$ cat src/rtl/elevator_door_controller.sv
// Door-operator sequencer: drives the door motor from the limit and obstruction sensors, times the
// open dwell, reopens on obstruction with a bounded nudge mode, and supervises travel and sensor faults.
module elevator_door_controller #(
    parameter int DWELL_CYCLES   = 50,
    parameter int TRAVEL_TIMEOUT = 20,
    parameter int MAX_REOPEN     = 3,
    parameter int CNT_W          = 8
) (
    input  logic       clock,
    input  logic       reset_n,
    input  logic       door_open_req,
    input  logic       door_open_btn,
    input  logic       door_close_btn,
    input  logic       elevator_moving,
    input  logic       emergency_stop,
    input  logic       open_limit,
    input  logic       closed_limit,
    input  logic       obstruction,
    input  logic       fault_clear,
    output logic       motor_open,
    output logic       motor_close,
    output logic       nudge,
    output logic       door_closed_ok,
    output logic       door_fault,
    output logic [2:0] door_state
);

    typedef enum logic [2:0] {
        ST_CLOSED  = 3'd0,
        ST_OPENING = 3'd1,
        ST_OPEN    = 3'd2,
        ST_CLOSING = 3'd3,
        ST_FAULT   = 3'd4
    } state_t;

    localparam int RC_W = (MAX_REOPEN < 1) ? 1 : $clog2(MAX_REOPEN + 1);
    localparam logic [CNT_W-1:0] DWELL_LOAD  = CNT_W'(DWELL_CYCLES - 1);
    localparam logic [CNT_W-1:0] TRAVEL_LAST = CNT_W'(TRAVEL_TIMEOUT - 1);
    localparam logic [RC_W-1:0]  REOPEN_MAX  = RC_W'(MAX_REOPEN);

    state_t           state_q, state_d;
    logic [CNT_W-1:0] dwell_q, dwell_d;
    logic [CNT_W-1:0] travel_q, travel_d;
    logic [RC_W-1:0]  reopen_q, reopen_d;
    logic             nudge_mode_q, nudge_mode_d;
    logic             motor_open_q, motor_open_d;
    logic             motor_close_q, motor_close_d;
    logic             nudge_out_q, nudge_out_d;
    logic             door_fault_q, door_fault_d;
    logic             frozen_s;
    logic             paused_s;
    logic             reload_s;

    // Next-state, counter and output-flop computation with the global priority chain on top.
    always_comb begin
        state_d      = state_q;
        dwell_d      = dwell_q;
        travel_d     = travel_q;
        reopen_d     = reopen_q;
        nudge_mode_d = nudge_mode_q;
        frozen_s     = 1'b0;
        paused_s     = 1'b0;
        reload_s     = 1'b0;

        if (open_limit && closed_limit) begin
            state_d = ST_FAULT;
        end else if (elevator_moving && (state_q != ST_CLOSED) && (state_q != ST_FAULT)) begin
            state_d = ST_FAULT;
        end else if (emergency_stop) begin
            frozen_s = 1'b1;
        end else begin
            case (state_q)
                ST_CLOSED: begin
                    if ((door_open_req || door_open_btn) && !elevator_moving) begin
                        state_d  = ST_OPENING;
                        travel_d = '0;
                    end else begin
                        state_d = ST_CLOSED;
                    end
                end
                ST_OPENING: begin
                    if (open_limit) begin
                        state_d = ST_OPEN;
                        dwell_d = DWELL_LOAD;
                    end else if (travel_q == TRAVEL_LAST) begin
                        state_d = ST_FAULT;
                    end else begin
                        travel_d = travel_q + CNT_W'(1);
                    end
                end
                ST_OPEN: begin
                    // In nudge mode only the light curtain may extend the dwell.
                    reload_s = obstruction || (door_open_btn && !nudge_mode_q);
                    if (reload_s) begin
                        dwell_d = DWELL_LOAD;
                    end else if (dwell_q == '0) begin
                        if (!door_open_req) begin
                            state_d      = ST_CLOSING;
                            travel_d     = '0;
                            nudge_mode_d = (reopen_q >= REOPEN_MAX);
                        end else begin
                            dwell_d = '0;
                        end
                    end else if (door_close_btn) begin
                        dwell_d = '0;
                    end else begin
                        dwell_d = dwell_q - CNT_W'(1);
                    end
                end
                ST_CLOSING: begin
                    if (closed_limit) begin
                        state_d      = ST_CLOSED;
                        reopen_d     = '0;
                        nudge_mode_d = 1'b0;
                    end else if (nudge_mode_q && obstruction) begin
                        paused_s = 1'b1;
                    end else if (!nudge_mode_q && (obstruction || door_open_btn || door_open_req)) begin
                        state_d  = ST_OPENING;
                        travel_d = '0;
                        if (reopen_q < REOPEN_MAX) begin
                            reopen_d = reopen_q + RC_W'(1);
                        end else begin
                            reopen_d = reopen_q;
                        end
                    end else if (travel_q == TRAVEL_LAST) begin
                        state_d = ST_FAULT;
                    end else begin
                        travel_d = travel_q + CNT_W'(1);
                    end
                end
                ST_FAULT: begin
                    if (fault_clear && closed_limit) begin
                        state_d      = ST_CLOSED;
                        reopen_d     = '0;
                        nudge_mode_d = 1'b0;
                    end else if (fault_clear) begin
                        state_d      = ST_CLOSING;
                        travel_d     = '0;
                        nudge_mode_d = (reopen_q >= REOPEN_MAX);
                    end else begin
                        state_d = ST_FAULT;
                    end
                end
                default: begin
                    state_d = ST_FAULT;
                end
            endcase
        end

        motor_open_d  = (state_d == ST_OPENING) && !frozen_s;
        motor_close_d = (state_d == ST_CLOSING) && !frozen_s && !paused_s;
        nudge_out_d   = nudge_mode_d && (state_d == ST_CLOSING);
        door_fault_d  = (state_d == ST_FAULT);
    end

    // State, counters and output flops; reset drops the motors without waiting for a clock.
    always_ff @(posedge clock or negedge reset_n) begin
        if (!reset_n) begin
            state_q       <= ST_CLOSED;
            dwell_q       <= '0;
            travel_q      <= '0;
            reopen_q      <= '0;
            nudge_mode_q  <= 1'b0;
            motor_open_q  <= 1'b0;
            motor_close_q <= 1'b0;
            nudge_out_q   <= 1'b0;
            door_fault_q  <= 1'b0;
        end else begin
            state_q       <= state_d;
            dwell_q       <= dwell_d;
            travel_q      <= travel_d;
            reopen_q      <= reopen_d;
            nudge_mode_q  <= nudge_mode_d;
            motor_open_q  <= motor_open_d;
            motor_close_q <= motor_close_d;
            nudge_out_q   <= nudge_out_d;
            door_fault_q  <= door_fault_d;
        end
    end

    assign motor_open     = motor_open_q;
    assign motor_close    = motor_close_q;
    assign nudge          = nudge_out_q;
    assign door_fault     = door_fault_q;
    assign door_state     = state_q;
    assign door_closed_ok = (state_q == ST_CLOSED) && closed_limit;

endmodule

$ cat config.mk
export PLATFORM = asap7
export DESIGN_NAME = elevator_door_controller
export DESIGN_NICKNAME = d
export VERILOG_FILES = /design/src/rtl/elevator_door_controller.sv
export SDC_FILE = /design/constraint.sdc
export NUM_CORES = 1
export LEC_CHECK = 0
export ABC_AREA = 1
export BUFFER_PORTS_ARGS = -buffer_cell BUFx2_ASAP7_75t_R
export CAP_MARGIN = 20
export CORE_UTILIZATION = 40
export CORNER = BC
export CTS_CLUSTER_DIAMETER = 30
export DETAILED_ROUTE_END_ITERATION = 16
export GPL_ROUTABILITY_DRIVEN = 1
export PLACE_DENSITY = 0.71
export SLEW_MARGIN = 25
export SYNTH_ARGS = -nofsm -noshare
export SYNTH_HDL_FRONTEND = slang
export SYNTH_SLANG_ARGS = --single-unit
$ cat constraint.sdc
# times in ps, capacitances in fF
create_clock -name clock -period 330 [get_ports clock]
set_input_delay 66 -clock clock [delete_from_list [all_inputs] [get_ports clock]]
set_output_delay 66 -clock clock [all_outputs]
set_load 3 [all_outputs]
==> results of run 1 <==
## placed cells by master (no fill, tap or decap), types with 2 or more instances in the layout
cell         synthesis  layout
TIEHIx1              1      26
INVx2                4       4
NAND2x1             30      30
NAND2x2              5       5
DFFASRHQNx1         26      26
AND2x2              10      10
AOI21x1             14      14
BUFx2                2      21
NOR3x1               4       4
INVx1               40      40
NOR2x2               5       5
OA21x2               8       8
NAND3x2              2       2
NOR2x1              33      33
XOR2x2               6       6
AND3x1               4       4
NAND3x1              5       5
AO21x1              17      17
OAI21x1             26      26
## layer usage
layer | part of all wire, % | up-vias | track usage, %
M6 | 0 | 0 | 0
M3 | 49 | 89 | 11.5
M1 | - | 843 | -
M7 | 0 | - | 0
M4 | 6.5 | 7 | 0.903
M2 | 42 | 1144 | 14.0
M5 | 1.5 | 0 | 1.32
## cell type report
type	count	area (sq um)	share of cell area, %
inverters	46	2.16	6.07
repair buffers	18	1.31	3.69
well taps	64	1.87	5.25
clock buffers	4	0.394	1.11
multi-input cells	173	18.8	52.9
tie cells	26	1.14	3.20
flip-flops and latches	26	9.86	27.7
## synthesized netlist by cell type
| cell | number | share of area, % |
|---|---|---|
| NAND2x2 | 5 | 2.3 |
| NOR2x2 | 5 | 2.3 |
| OR4x1 | 1 | 0.32 |
| NOR2x1 | 33 | 9.2 |
| BUFx6f | 2 | 0.93 |
| NOR3x2 | 1 | 0.93 |
| NAND3x2 | 2 | 1.9 |
| BUFx2 | 2 | 0.46 |
| NOR3x1 | 4 | 2.0 |
| AND2x2 | 10 | 2.8 |
| BUFx3 | 1 | 0.28 |
| INVx3 | 1 | 0.23 |
| AND3x1 | 4 | 1.1 |
| INVx5 | 1 | 0.32 |
| AO21x1 | 17 | 4.7 |
| NAND2x1 | 30 | 8.3 |
| INVx2 | 4 | 0.74 |
| TIEHIx1 | 1 | 0.14 |
| DFFASRHQNx1 | 26 | 31 |
| INVx1 | 40 | 5.6 |
| NAND3x1 | 5 | 2.5 |
| XOR2x2 | 6 | 3.1 |
| AOI22x1 | 1 | 0.46 |
| OAI21x1 | 26 | 9.6 |
| OA21x2 | 8 | 2.6 |
| OR5x1 | 1 | 0.37 |
| AOI21x1 | 14 | 5.2 |
| BUFx4f | 1 | 0.37 |
## sequential cells by signal (all words and copies together), names as in the netlist
register	cells
motor_open	1
dwell_q	8
door_fault	1
motor_close	1
nudge_mode_q	1
nudge	1
door_state	3
travel_q	8
reopen_q	2
## where the power goes
part	leakage (nW)	total (mW)	internal (mW)	switching, mW
clock network	0.283	0.0634	0.0262	0.0372
logic	15.0	0.253	0.104	0.149
registers	2.86	0.207	0.146	0.0604
## worst register-to-register path, delay by kind of cell, from the launching register on
kind | cells | stage delay, ps
AO/OA/AOI/OAI | 1 | 9
buffers and inverters | 1 | 11
flip-flops | 1 | 82
AND/OR/NAND/NOR | 8 | 146
## stage by stage
| step | setup WS (ps) | power, mW | cell area, sq um | hold WS [ps] | cells |
|---|---|---|---|---|---|
| 6_report | 79.5 | 0.523 | 35.5 | 35.3 | 357 |
| 5_1_grt | 67.9 | 0.542 | 35.5 | 38.3 | 357 |
| 4_1_cts | 79.0 | 0.526 | 35.5 | 36.9 | 357 |
| 3_5_place_dp | 84.2 | 0.464 | 35.1 | 45.5 | 353 |
| 3_3_place_gp | 89.9 | 0.461 | 35.1 | 45.2 | 353 |
| 2_1_floorplan | 116 | 0.439 | 32.6 | 42.6 | 277 |
## path summary, 6_finish.rpt
check,to,slack (ps),cells after the start
worst max-delay path,travel_q[2]$_DFFE_PN0P_,79,10
worst min-delay path,dwell_q[7]$_DFFE_PN0P_,35,1
worst max register to register,travel_q[2]$_DFFE_PN0P_,79,10
worst min register to register,dwell_q[7]$_DFFE_PN0P_,45,1
max in group asynchronous,dwell_q[6]$_DFFE_PN0P_,273,1
min in group clock,dwell_q[7]$_DFFE_PN0P_,44,3
## cell families (layout without fill, tap and decap cells)
family	count (synthesis)	in the layout
AND/OR/NAND/NOR	101	101
AO/OA/AOI/OAI	66	66
buffers and inverters	52	68
flip-flops	26	26
XOR/XNOR	6	6
other	1	26
==> impl_metrics.csv, run 1 <==
group,metric,value,unit
outcome,status,"finished clean",
synth,synth_comb_area_leader,"simple AND/OR/NAND/NOR gates",
critical_path,crit_path_max_incr_delay,82,ps
critical_path,end_kind,"register",
sta,finalHoldViolCount,0,
cts,postCtsSetupBuffers,0,
global_routing,grt-ovfl-total,0,
synth,syn_avg_cell_area,0.125,sq um
sta,fin_tns_setup,0,ps
synth,syn_area,31.5,sq um
cts,cts_sinks,26,
pwr,p_leak,18.1,nW
sta,fin_crit_sh,75.9,%
routing,drc,0,
routing,wl_m3,260,microns
hold_path,min_path_type,"input port to async pin",
floorplanning,die_w,10.9,microns
synth,synthAdderAreaFrac,0,%
critical_path,cp_num_buf_inv,1,
critical_path,worstPathCellList,"NAND2x2 > NAND2x2 > NAND3x2 > NOR2x2 > INVx3 > NOR2x2 > NAND3x2 > NOR2x2 > NAND2x1 > OAI21x1",
cts,cts_tree,"done",
critical_path,critPathArrivalTime,286,ps
cts,clk_latency,39,ps
sta,rsz0062_at_grt,"no",
critical_path,critical_path.most_common_cell,"NOR2x2",
cells_and_area,synthToLayoutAreaGrowth,12.8,%
cells_and_area,drive_above_1_share,22.2,%
critical_path,worst_path_max_delay_cell,"DFFASRHQNx1",
run,cap_violations,0,
critical_path,r2r_start,"door_state[0]$_DFF_PN0_",
pwr,ir_drop,2.87,mV
synth,synth-seq-area-share,31.3,%
synth,synth_cell_types,28,
global_routing,grt_pass1_wl,903,microns
cts,cts_buffers,3,
cts,clockRootBuffer,"BUFx2",
routing,vias,2083,
sta,max_slew_margin,72.6,%
placed_design,port-buffer-count,18,
floorplanning,die_area,118,sq um
global_routing,grt_max_degree,27,
critical_path,cp.required,365,ps
cells_and_area,fillers,432,
sta,finClkSkew,4.78,ps
placed_design,place.gp.congestion,0.521,
sta,finalCriticalPeriod,251,ps
cells_and_area,post-route-util,46.7,%
critical_path,critical-path-top-delay-family,"simple AND/OR/NAND/NOR gates",
critical_path,start_kind,"register",
synth,syn_inst,252,
critical_path,cp-startpoint,"door_state[0]$_DFF_PN0_",
floorplanning,start_util,41.4,%
cells_and_area,fin_nets,305,
routing,routed_wl,526,microns
floorplanning,core,76.0,sq um
routing,wl_m2,222,microns
sta,tightest_slew,87.8,ps
sta,setup_viol,0,
synth,ys_ff_latch,26,
cts,hold_buffers,0,
routing,routedWlPerCell,1.47,microns
cells_and_area,antennaDiodeCount,0,
cts,cts_max_path_buffers,2,
global_routing,grt_pass1_vias,2003,
critical_path,path_max_fanout,8,
cts,clkTransAtPathRegs,35,ps
routing,ant_nets,0,
sta,max_freq,3990,MHz
routing,firstDrtPassIters,3,
global_routing,grt.total_usage,5.72,%
synth,synth-xor-area-share,3.05,%
cts,post_cts_resized,0,
routing,vias_per_cell,5.83,
routing,m4_length,34,microns
floorplanning,io_pins,19,
floorplanning,die_h,10.9,microns
synth,synthSimpleGateAreaFrac,34.1,%
pwr,powerDensity,14700,nW/um^2
synth,synth_compound_area_share,22.6,%
cts,htree_num_levels,1,
synth,synth_warnings,1,
floorplanning,fp-row-count,32,
placed_design,dp_hpwl,443,microns
critical_path,criticalPathCategory,"register to register",
routing,drt_iter0_markers,26,
sta,slew_violations,0,
Power figures use the tool's default switching activity.
==> inputs of run 2 (changes only) <==
--- a/config.mk
+++ b/config.mk
@@ -13,7 +13,7 @@
 export CTS_CLUSTER_DIAMETER = 30
 export DETAILED_ROUTE_END_ITERATION = 16
 export GPL_ROUTABILITY_DRIVEN = 1
-export PLACE_DENSITY = 0.71
+export PLACE_DENSITY = 0.73
 export SLEW_MARGIN = 25
 export SYNTH_ARGS = -nofsm -noshare
 export SYNTH_HDL_FRONTEND = slang
==> constraint.sdc (replaced) <==
# times in ps, capacitances in fF
create_clock -name clock -period 206 [get_ports clock]
set_input_delay 41.2 -clock clock [delete_from_list [all_inputs] [get_ports clock]]
set_output_delay 41.2 -clock clock [all_outputs]
set_load 3 [all_outputs]
==> run 2 against run 1 <==
  * Final area grew 12%
  * Register-to-register slack lost 79 ps
  * Cell count grew 11%
  * Via count grew 7.2%
  * Sequential share of layout area shrank 2.9 points
  * Critical path depth grew 1
  * Worst setup slack lost 79 ps
  * Clock power grew 59%
  * Critical endpoint unchanged
==> impl_metrics.csv, run 2 (synthesis results as in run 1) <==
group,metric,value,unit
global_routing,grt_pass1_vias,2118,
sta,rsz0062_at_grt,"yes",
floorplanning,die_area,118,sq um
cells_and_area,final_common_cell,"INVx1",
floorplanning,die_w,10.9,microns
sta,slew_violations,0,
cells_and_area,post-route-util,52.2,%
floorplanning,start_util,41.4,%
sta,max_slew_margin,72.1,%
cells_and_area,synthToLayoutAreaGrowth,26.1,%
floorplanning,core,76.0,sq um
pwr,powerDensity,23900,nW/um^2
critical_path,criticalPathCategory,"register to register",
cts,cts_max_path_buffers,2,
cts,clockRootBuffer,"BUFx2",
routing,ant_nets,0,
routing,vias,2232,
routing,firstDrtPassIters,2,
cts,clkTransAtPathRegs,33,ps
global_routing,grt-ovfl-total,0,
sta,tightest_slew,89.1,ps
outcome,status,"finished clean",
routing,routed_wl,575,microns
critical_path,cp-startpoint,"door_state[0]$_DFF_PN0_",
placed_design,place.gp.congestion,0.534,
sta,setup_viol,0,
sta,fin_crit_sh,99.8,%
global_routing,grt.total_usage,5.83,%
global_routing,grt_pass1_wl,937,microns
critical_path,end_kind,"register",
sta,fin_tns_setup,0,ps
critical_path,r2r_start,"door_state[0]$_DFF_PN0_",
routing,routedWlPerCell,1.44,microns
floorplanning,die_h,10.9,microns
routing,drc,0,
cts,htree_num_levels,1,
cells_and_area,fin_nets,346,
placed_design,dp_hpwl,452,microns
critical_path,path_max_fanout,6,
sta,finalCriticalPeriod,205,ps
critical_path,cp.required,231,ps
cts,cts_tree,"done",
cts,cts_buffers,3,
sta,max_freq,4870,MHz
cells_and_area,drive_above_1_share,33.8,%
pwr,p_leak,22.7,nW
pwr,ir_drop,5.64,mV
cells_and_area,final_cell_mix,"INVx1, BUFx3, NOR2x1",
floorplanning,fp-row-count,32,
cts,clk_latency,38,ps
floorplanning,io_pins,19,
placed_design,port-buffer-count,18,
sta,finalHoldViolCount,0,
critical_path,start_kind,"register",
hold_path,min_path_type,"input port to async pin",
cells_and_area,antennaDiodeCount,0,
placed_design,post-place-cells,376,
critical_path,critPathArrivalTime,230,ps
sta,finClkSkew,3.54,ps
cells_and_area,finalNonFillerCells,398,
cts,cts_sinks,26,
routing,drt_iter0_markers,22,
routing,vias_per_cell,5.61,
global_routing,grt_max_degree,27,
run,cap_violations,0,
run 2: changes by cell type in the layout (fill, tap and decap cells not counted), sizes merged:
cell,change
NOR2,+1
BUF,+40
run 2: through the flow:
step | instance area, sq um | hold slack (ps) | power [mW] | worst slack [ps]
4_1_cts | 38.5 | 12.5 | 0.929 | 0.908
2_1_floorplan | 32.7 | 24.3 | 0.706 | -0.000805
6_report | 39.7 | 10.6 | 0.949 | 0.500
5_1_grt | 39.7 | 10.8 | 0.982 | -7.77
3_3_place_gp | 37.3 | 44.6 | 0.807 | -2.18
3_5_place_dp | 37.3 | 46.0 | 0.810 | -3.49
run 2: area by class of cell:
type | count | area [sq um]
Tie cell | 26 | 1.14
Fill cell | 406 | 36.3
Inverter | 46 | 2.17
Sequential cell | 26 | 9.86
Clock buffer | 4 | 0.394
Timing Repair Buffer | 58 | 4.93
Multi-Input combinational cell | 174 | 19.4
Tap cell | 64 | 1.87
run 2: final timing paths:
| check | endpoint | slack [ps] | depth (start not counted) |
|---|---|---|---|
| max in group asynchronous | door_state[0]$_DFF_PN0_ | 173 | 1 |
| worst min register to register | dwell_q[7]$_DFFE_PN0P_ | 45 | 1 |
| worst max-delay path | travel_q[2]$_DFFE_PN0P_ | 0.5 | 11 |
| worst min-delay path | travel_q[6]$_DFFE_PN0P_ | 11 | 1 |
| min in group clock | dwell_q[7]$_DFFE_PN0P_ | 21 | 3 |
| worst max register to register | travel_q[2]$_DFFE_PN0P_ | 0.5 | 11 |
run 2: critical path, stage by stage, from the launching register on:
cell and delay (ps):
DFFASRHQNx1 52, BUFx3 19, NAND2x2 11, NAND2x2 11
NAND3x2 15, NOR2x2 14, INVx3 9, NOR2x2 11
NAND3x2 15, BUFx6f 18, OAI21x1 9, OAI21x1 7
run 2: where the power goes:
| group | switching (mW) | total, mW | internal, mW |
|---|---|---|---|
| combinational | 0.310 | 0.559 | 0.249 |
| sequential | 0.0551 | 0.289 | 0.234 |
| clock | 0.0591 | 0.101 | 0.0420 |
| total | 0.425 | 0.949 | 0.525 |
run 2: metal layers:
layer / up-vias / routed length [microns] / part of all wire, % / global-route usage [%]
M4: 7 / 42 / 7.3 / 1.27
M6: 0 / 0 / 0 / 0
M7: - / 0 / 0 / 0
M5: 0 / 8 / 1.4 / 1.22
M1: 925 / - / - / -
M2: 1209 / 229 / 40 / 13.9
M3: 91 / 294 / 51 / 11.8
run 2: what timing repair did:
| item | in CTS | in global routing |
|---|---|---|
| gates resized for setup | 7 | 3 |
| setup buffers | 6 | 12 |
| gates cloned | 1 | 0 |
| pin swaps | 3 | 17 |
| setup endpoints to repair | 15 | 23 |
| hold buffers | 0 | 0 |
==> inputs of run 3 (changes only) <==
--- a/config.mk
+++ b/config.mk
@@ -8,6 +8,7 @@
 export ABC_AREA = 1
 export BUFFER_PORTS_ARGS = -buffer_cell BUFx2_ASAP7_75t_R
 export CAP_MARGIN = 20
+export CORE_ASPECT_RATIO = 1.25
 export CORE_UTILIZATION = 40
 export CORNER = BC
 export CTS_CLUSTER_DIAMETER = 30
==> run 3 against run 2 <==
  * The run now ends with negative setup slack unresolved
  * Non-clock buffer count shrank 5
  * Hold slack got worse by 0.59 ps
  * Critical path depth fell by 2
  * Register-to-register slack about the same
  * Combinational power is essentially flat
  * Clock power barely moved
  * Largest cell class unchanged
  * Clock-buffer cell count did not move
  * Power grew 0.21%
  * Routed wire length shrank 2.6%
  * Clock skew about the same
==> impl_metrics.csv, run 3 (synthesis results as in run 1) <==
group,metric,value,unit
global_routing,grt.total_usage,6.13,%
placed_design,dp_hpwl,443,microns
floorplanning,fp-row-count,36,
sta,fin_tns_setup,-0.514,ps
cts,hold_buffers,0,
sta,rsz0062_at_grt,"yes",
floorplanning,core,76.6,sq um
floorplanning,die_w,9.94,microns
critical_path,cp_num_buf_inv,3,
cells_and_area,final_cell_mix,"INVx1, NOR2x1, NAND2x1",
critical_path,cp.required,231,ps
cts,cts_tree,"done",
placed_design,place.gp.congestion,0.529,
routing,drc,0,
pwr,ir_drop,5.91,mV
cells_and_area,antennaDiodeCount,0,
routing,routedWlPerCell,1.40,microns
run,cap_violations,0,
cts,cts_buffers,3,
sta,max_freq,4840,MHz
sta,finalCriticalPeriod,207,ps
cells_and_area,fillers,401,
cts,htree_num_levels,1,
global_routing,grt_max_degree,27,
sta,fin_ws,-0.514,ps
cells_and_area,drive_above_1_share,32.3,%
routing,firstDrtPassIters,2,
cts,clockRootBuffer,"BUFx2",
critical_path,critical_path.most_common_cell,"BUFx6f",
floorplanning,io_pins,19,
placed_design,post-place-cells,381,
outcome,failed_checks,"negative setup slack",
floorplanning,die_h,11.9,microns
critical_path,criticalPathCategory,"register to register",
cts,clkTransAtPathRegs,33,ps
sta,fin_crit_sh,100,%
sta,finClkSkew,3.52,ps
cells_and_area,fin_nets,340,
cells_and_area,multiInputGateArea,19.3,sq um
critical_path,worst_path_max_delay_cell,"DFFASRHQNx1",
hold_path,min_path_type,"input port to async pin",
cts,cts_sinks,26,
global_routing,grt-ovfl-total,0,
routing,ant_nets,0,
placed_design,preCtsSetupSlack,-5.34,ps
sta,tightest_slew,86.3,ps
sta,finalHoldViolCount,0,
cts,cts_max_path_buffers,2,
placed_design,port-buffer-count,18,
critical_path,critPathArrivalTime,231,ps
floorplanning,start_util,41.1,%
sta,setup_viol,1,
routing,vias,2224,
critical_path,start_kind,"register",
critical_path,path_max_fanout,7,
cells_and_area,final_common_cell,"INVx1",
outcome,status,"finished with violations",
cells_and_area,seqCellArea,9.86,sq um
cells_and_area,synthToLayoutAreaGrowth,26.5,%
sta,max_slew_margin,73.0,%
routing,routed_wl,560,microns
critical_path,critical-path-top-delay-family,"simple AND/OR/NAND/NOR gates",
global_routing,grt_pass1_wl,941,microns
placed_design,place_area,37.3,sq um
global_routing,grt_pass1_vias,2166,
pwr,powerDensity,23900,nW/um^2
critical_path,worstPathCellList,"BUFx6f > NAND2x2 > NOR2x2 > AO21x1 > NAND2x1 > NOR2x2 > BUFx6f > BUFx6f > AOI21x1",
pwr,p_leak,23.0,nW
critical_path,crit_path_max_incr_delay,47,ps
cells_and_area,fin_area,39.9,sq um
routing,drt_iter0_markers,36,
cells_and_area,finalNonFillerCells,400,
floorplanning,die_area,118,sq um
cts,clk_latency,38,ps
routing,vias_per_cell,5.56,
critical_path,end_kind,"register",
sta,slew_violations,0,
cells_and_area,post-route-util,52.0,%
==> run 3: changes by cell type in the layout (fill, tap and decap cells not counted), sizes merged <==
cell,change
BUF,-5
NOR2,-1
==> run 3: worst reg2reg max path, delay by kind of cell (launching register included) <==
kind | cells | stage delay [ps]
AOI/OAI and AO/OA | 2 | 29
buffers and inverters | 3 | 50
DFF | 1 | 47
and+or+nand+nor | 4 | 67
==> run 3: stage by stage <==
stage | power [mW] | hold WS, ps
2_1_floorplan | 0.706 | 24.3
3_3_place_gp | 0.801 | 44.9
3_5_place_dp | 0.806 | 45.2
4_1_cts | 0.923 | 11.3
5_1_grt | 0.986 | 10.1
6_report | 0.951 | 9.98
==> run 3: cell type report <==
cell class,instances,share of cell area (%)
Clock buffer,4,0.988
Tie cell,26,2.85
Inverter,46,5.49
Sequential cell,26,24.7
Timing Repair Buffer,53,12.3
Tap cell,72,5.27
Multi-Input combinational cell,173,48.4
==> run 3: path summary, 6_finish.rpt <==
path	from	endpoint	slack, ps	depth (start not counted)
max reg2reg	door_state[2]$_DFF_PN0_	dwell_q[7]$_DFFE_PN0P_	-0.5	9
min	reset_n	dwell_q[3]$_DFFE_PN0P_	10	1
min in group clock	door_close_btn	dwell_q[7]$_DFFE_PN0P_	21	3
max	door_state[2]$_DFF_PN0_	dwell_q[7]$_DFFE_PN0P_	-0.5	9
min reg2reg	dwell_q[7]$_DFFE_PN0P_	dwell_q[7]$_DFFE_PN0P_	45	1
max in group asynchronous	reset_n	door_fault$_DFF_PN0_	174	1
==> run 3: report_power, final <==
| group | total [mW] | internal (mW) | switching [mW] | leakage [nW] |
|---|---|---|---|---|
| registers | 0.291 | 0.234 | 0.0569 | 2.86 |
| clock network | 0.102 | 0.0420 | 0.0596 | 0.283 |
| logic | 0.559 | 0.247 | 0.312 | 19.9 |
==> run 3: timing repair <==
action | CTS | global route
pin swaps | 4 | 15
cloned | 0 | 1
resized for setup | 1 | 12
endpoints found under the setup margin | 18 | 20
setup buffers | 8 | 6
==> run 3: metal layers <==
layer  GRT usage, %  up-vias  wire length (microns)
M1                -      912                      -
M2             12.1     1222                    197
M3             14.6       77                    319
M4             1.45       13                     33
M5             1.16        0                     10
M6                0        0                      0
M7                0        -                      0
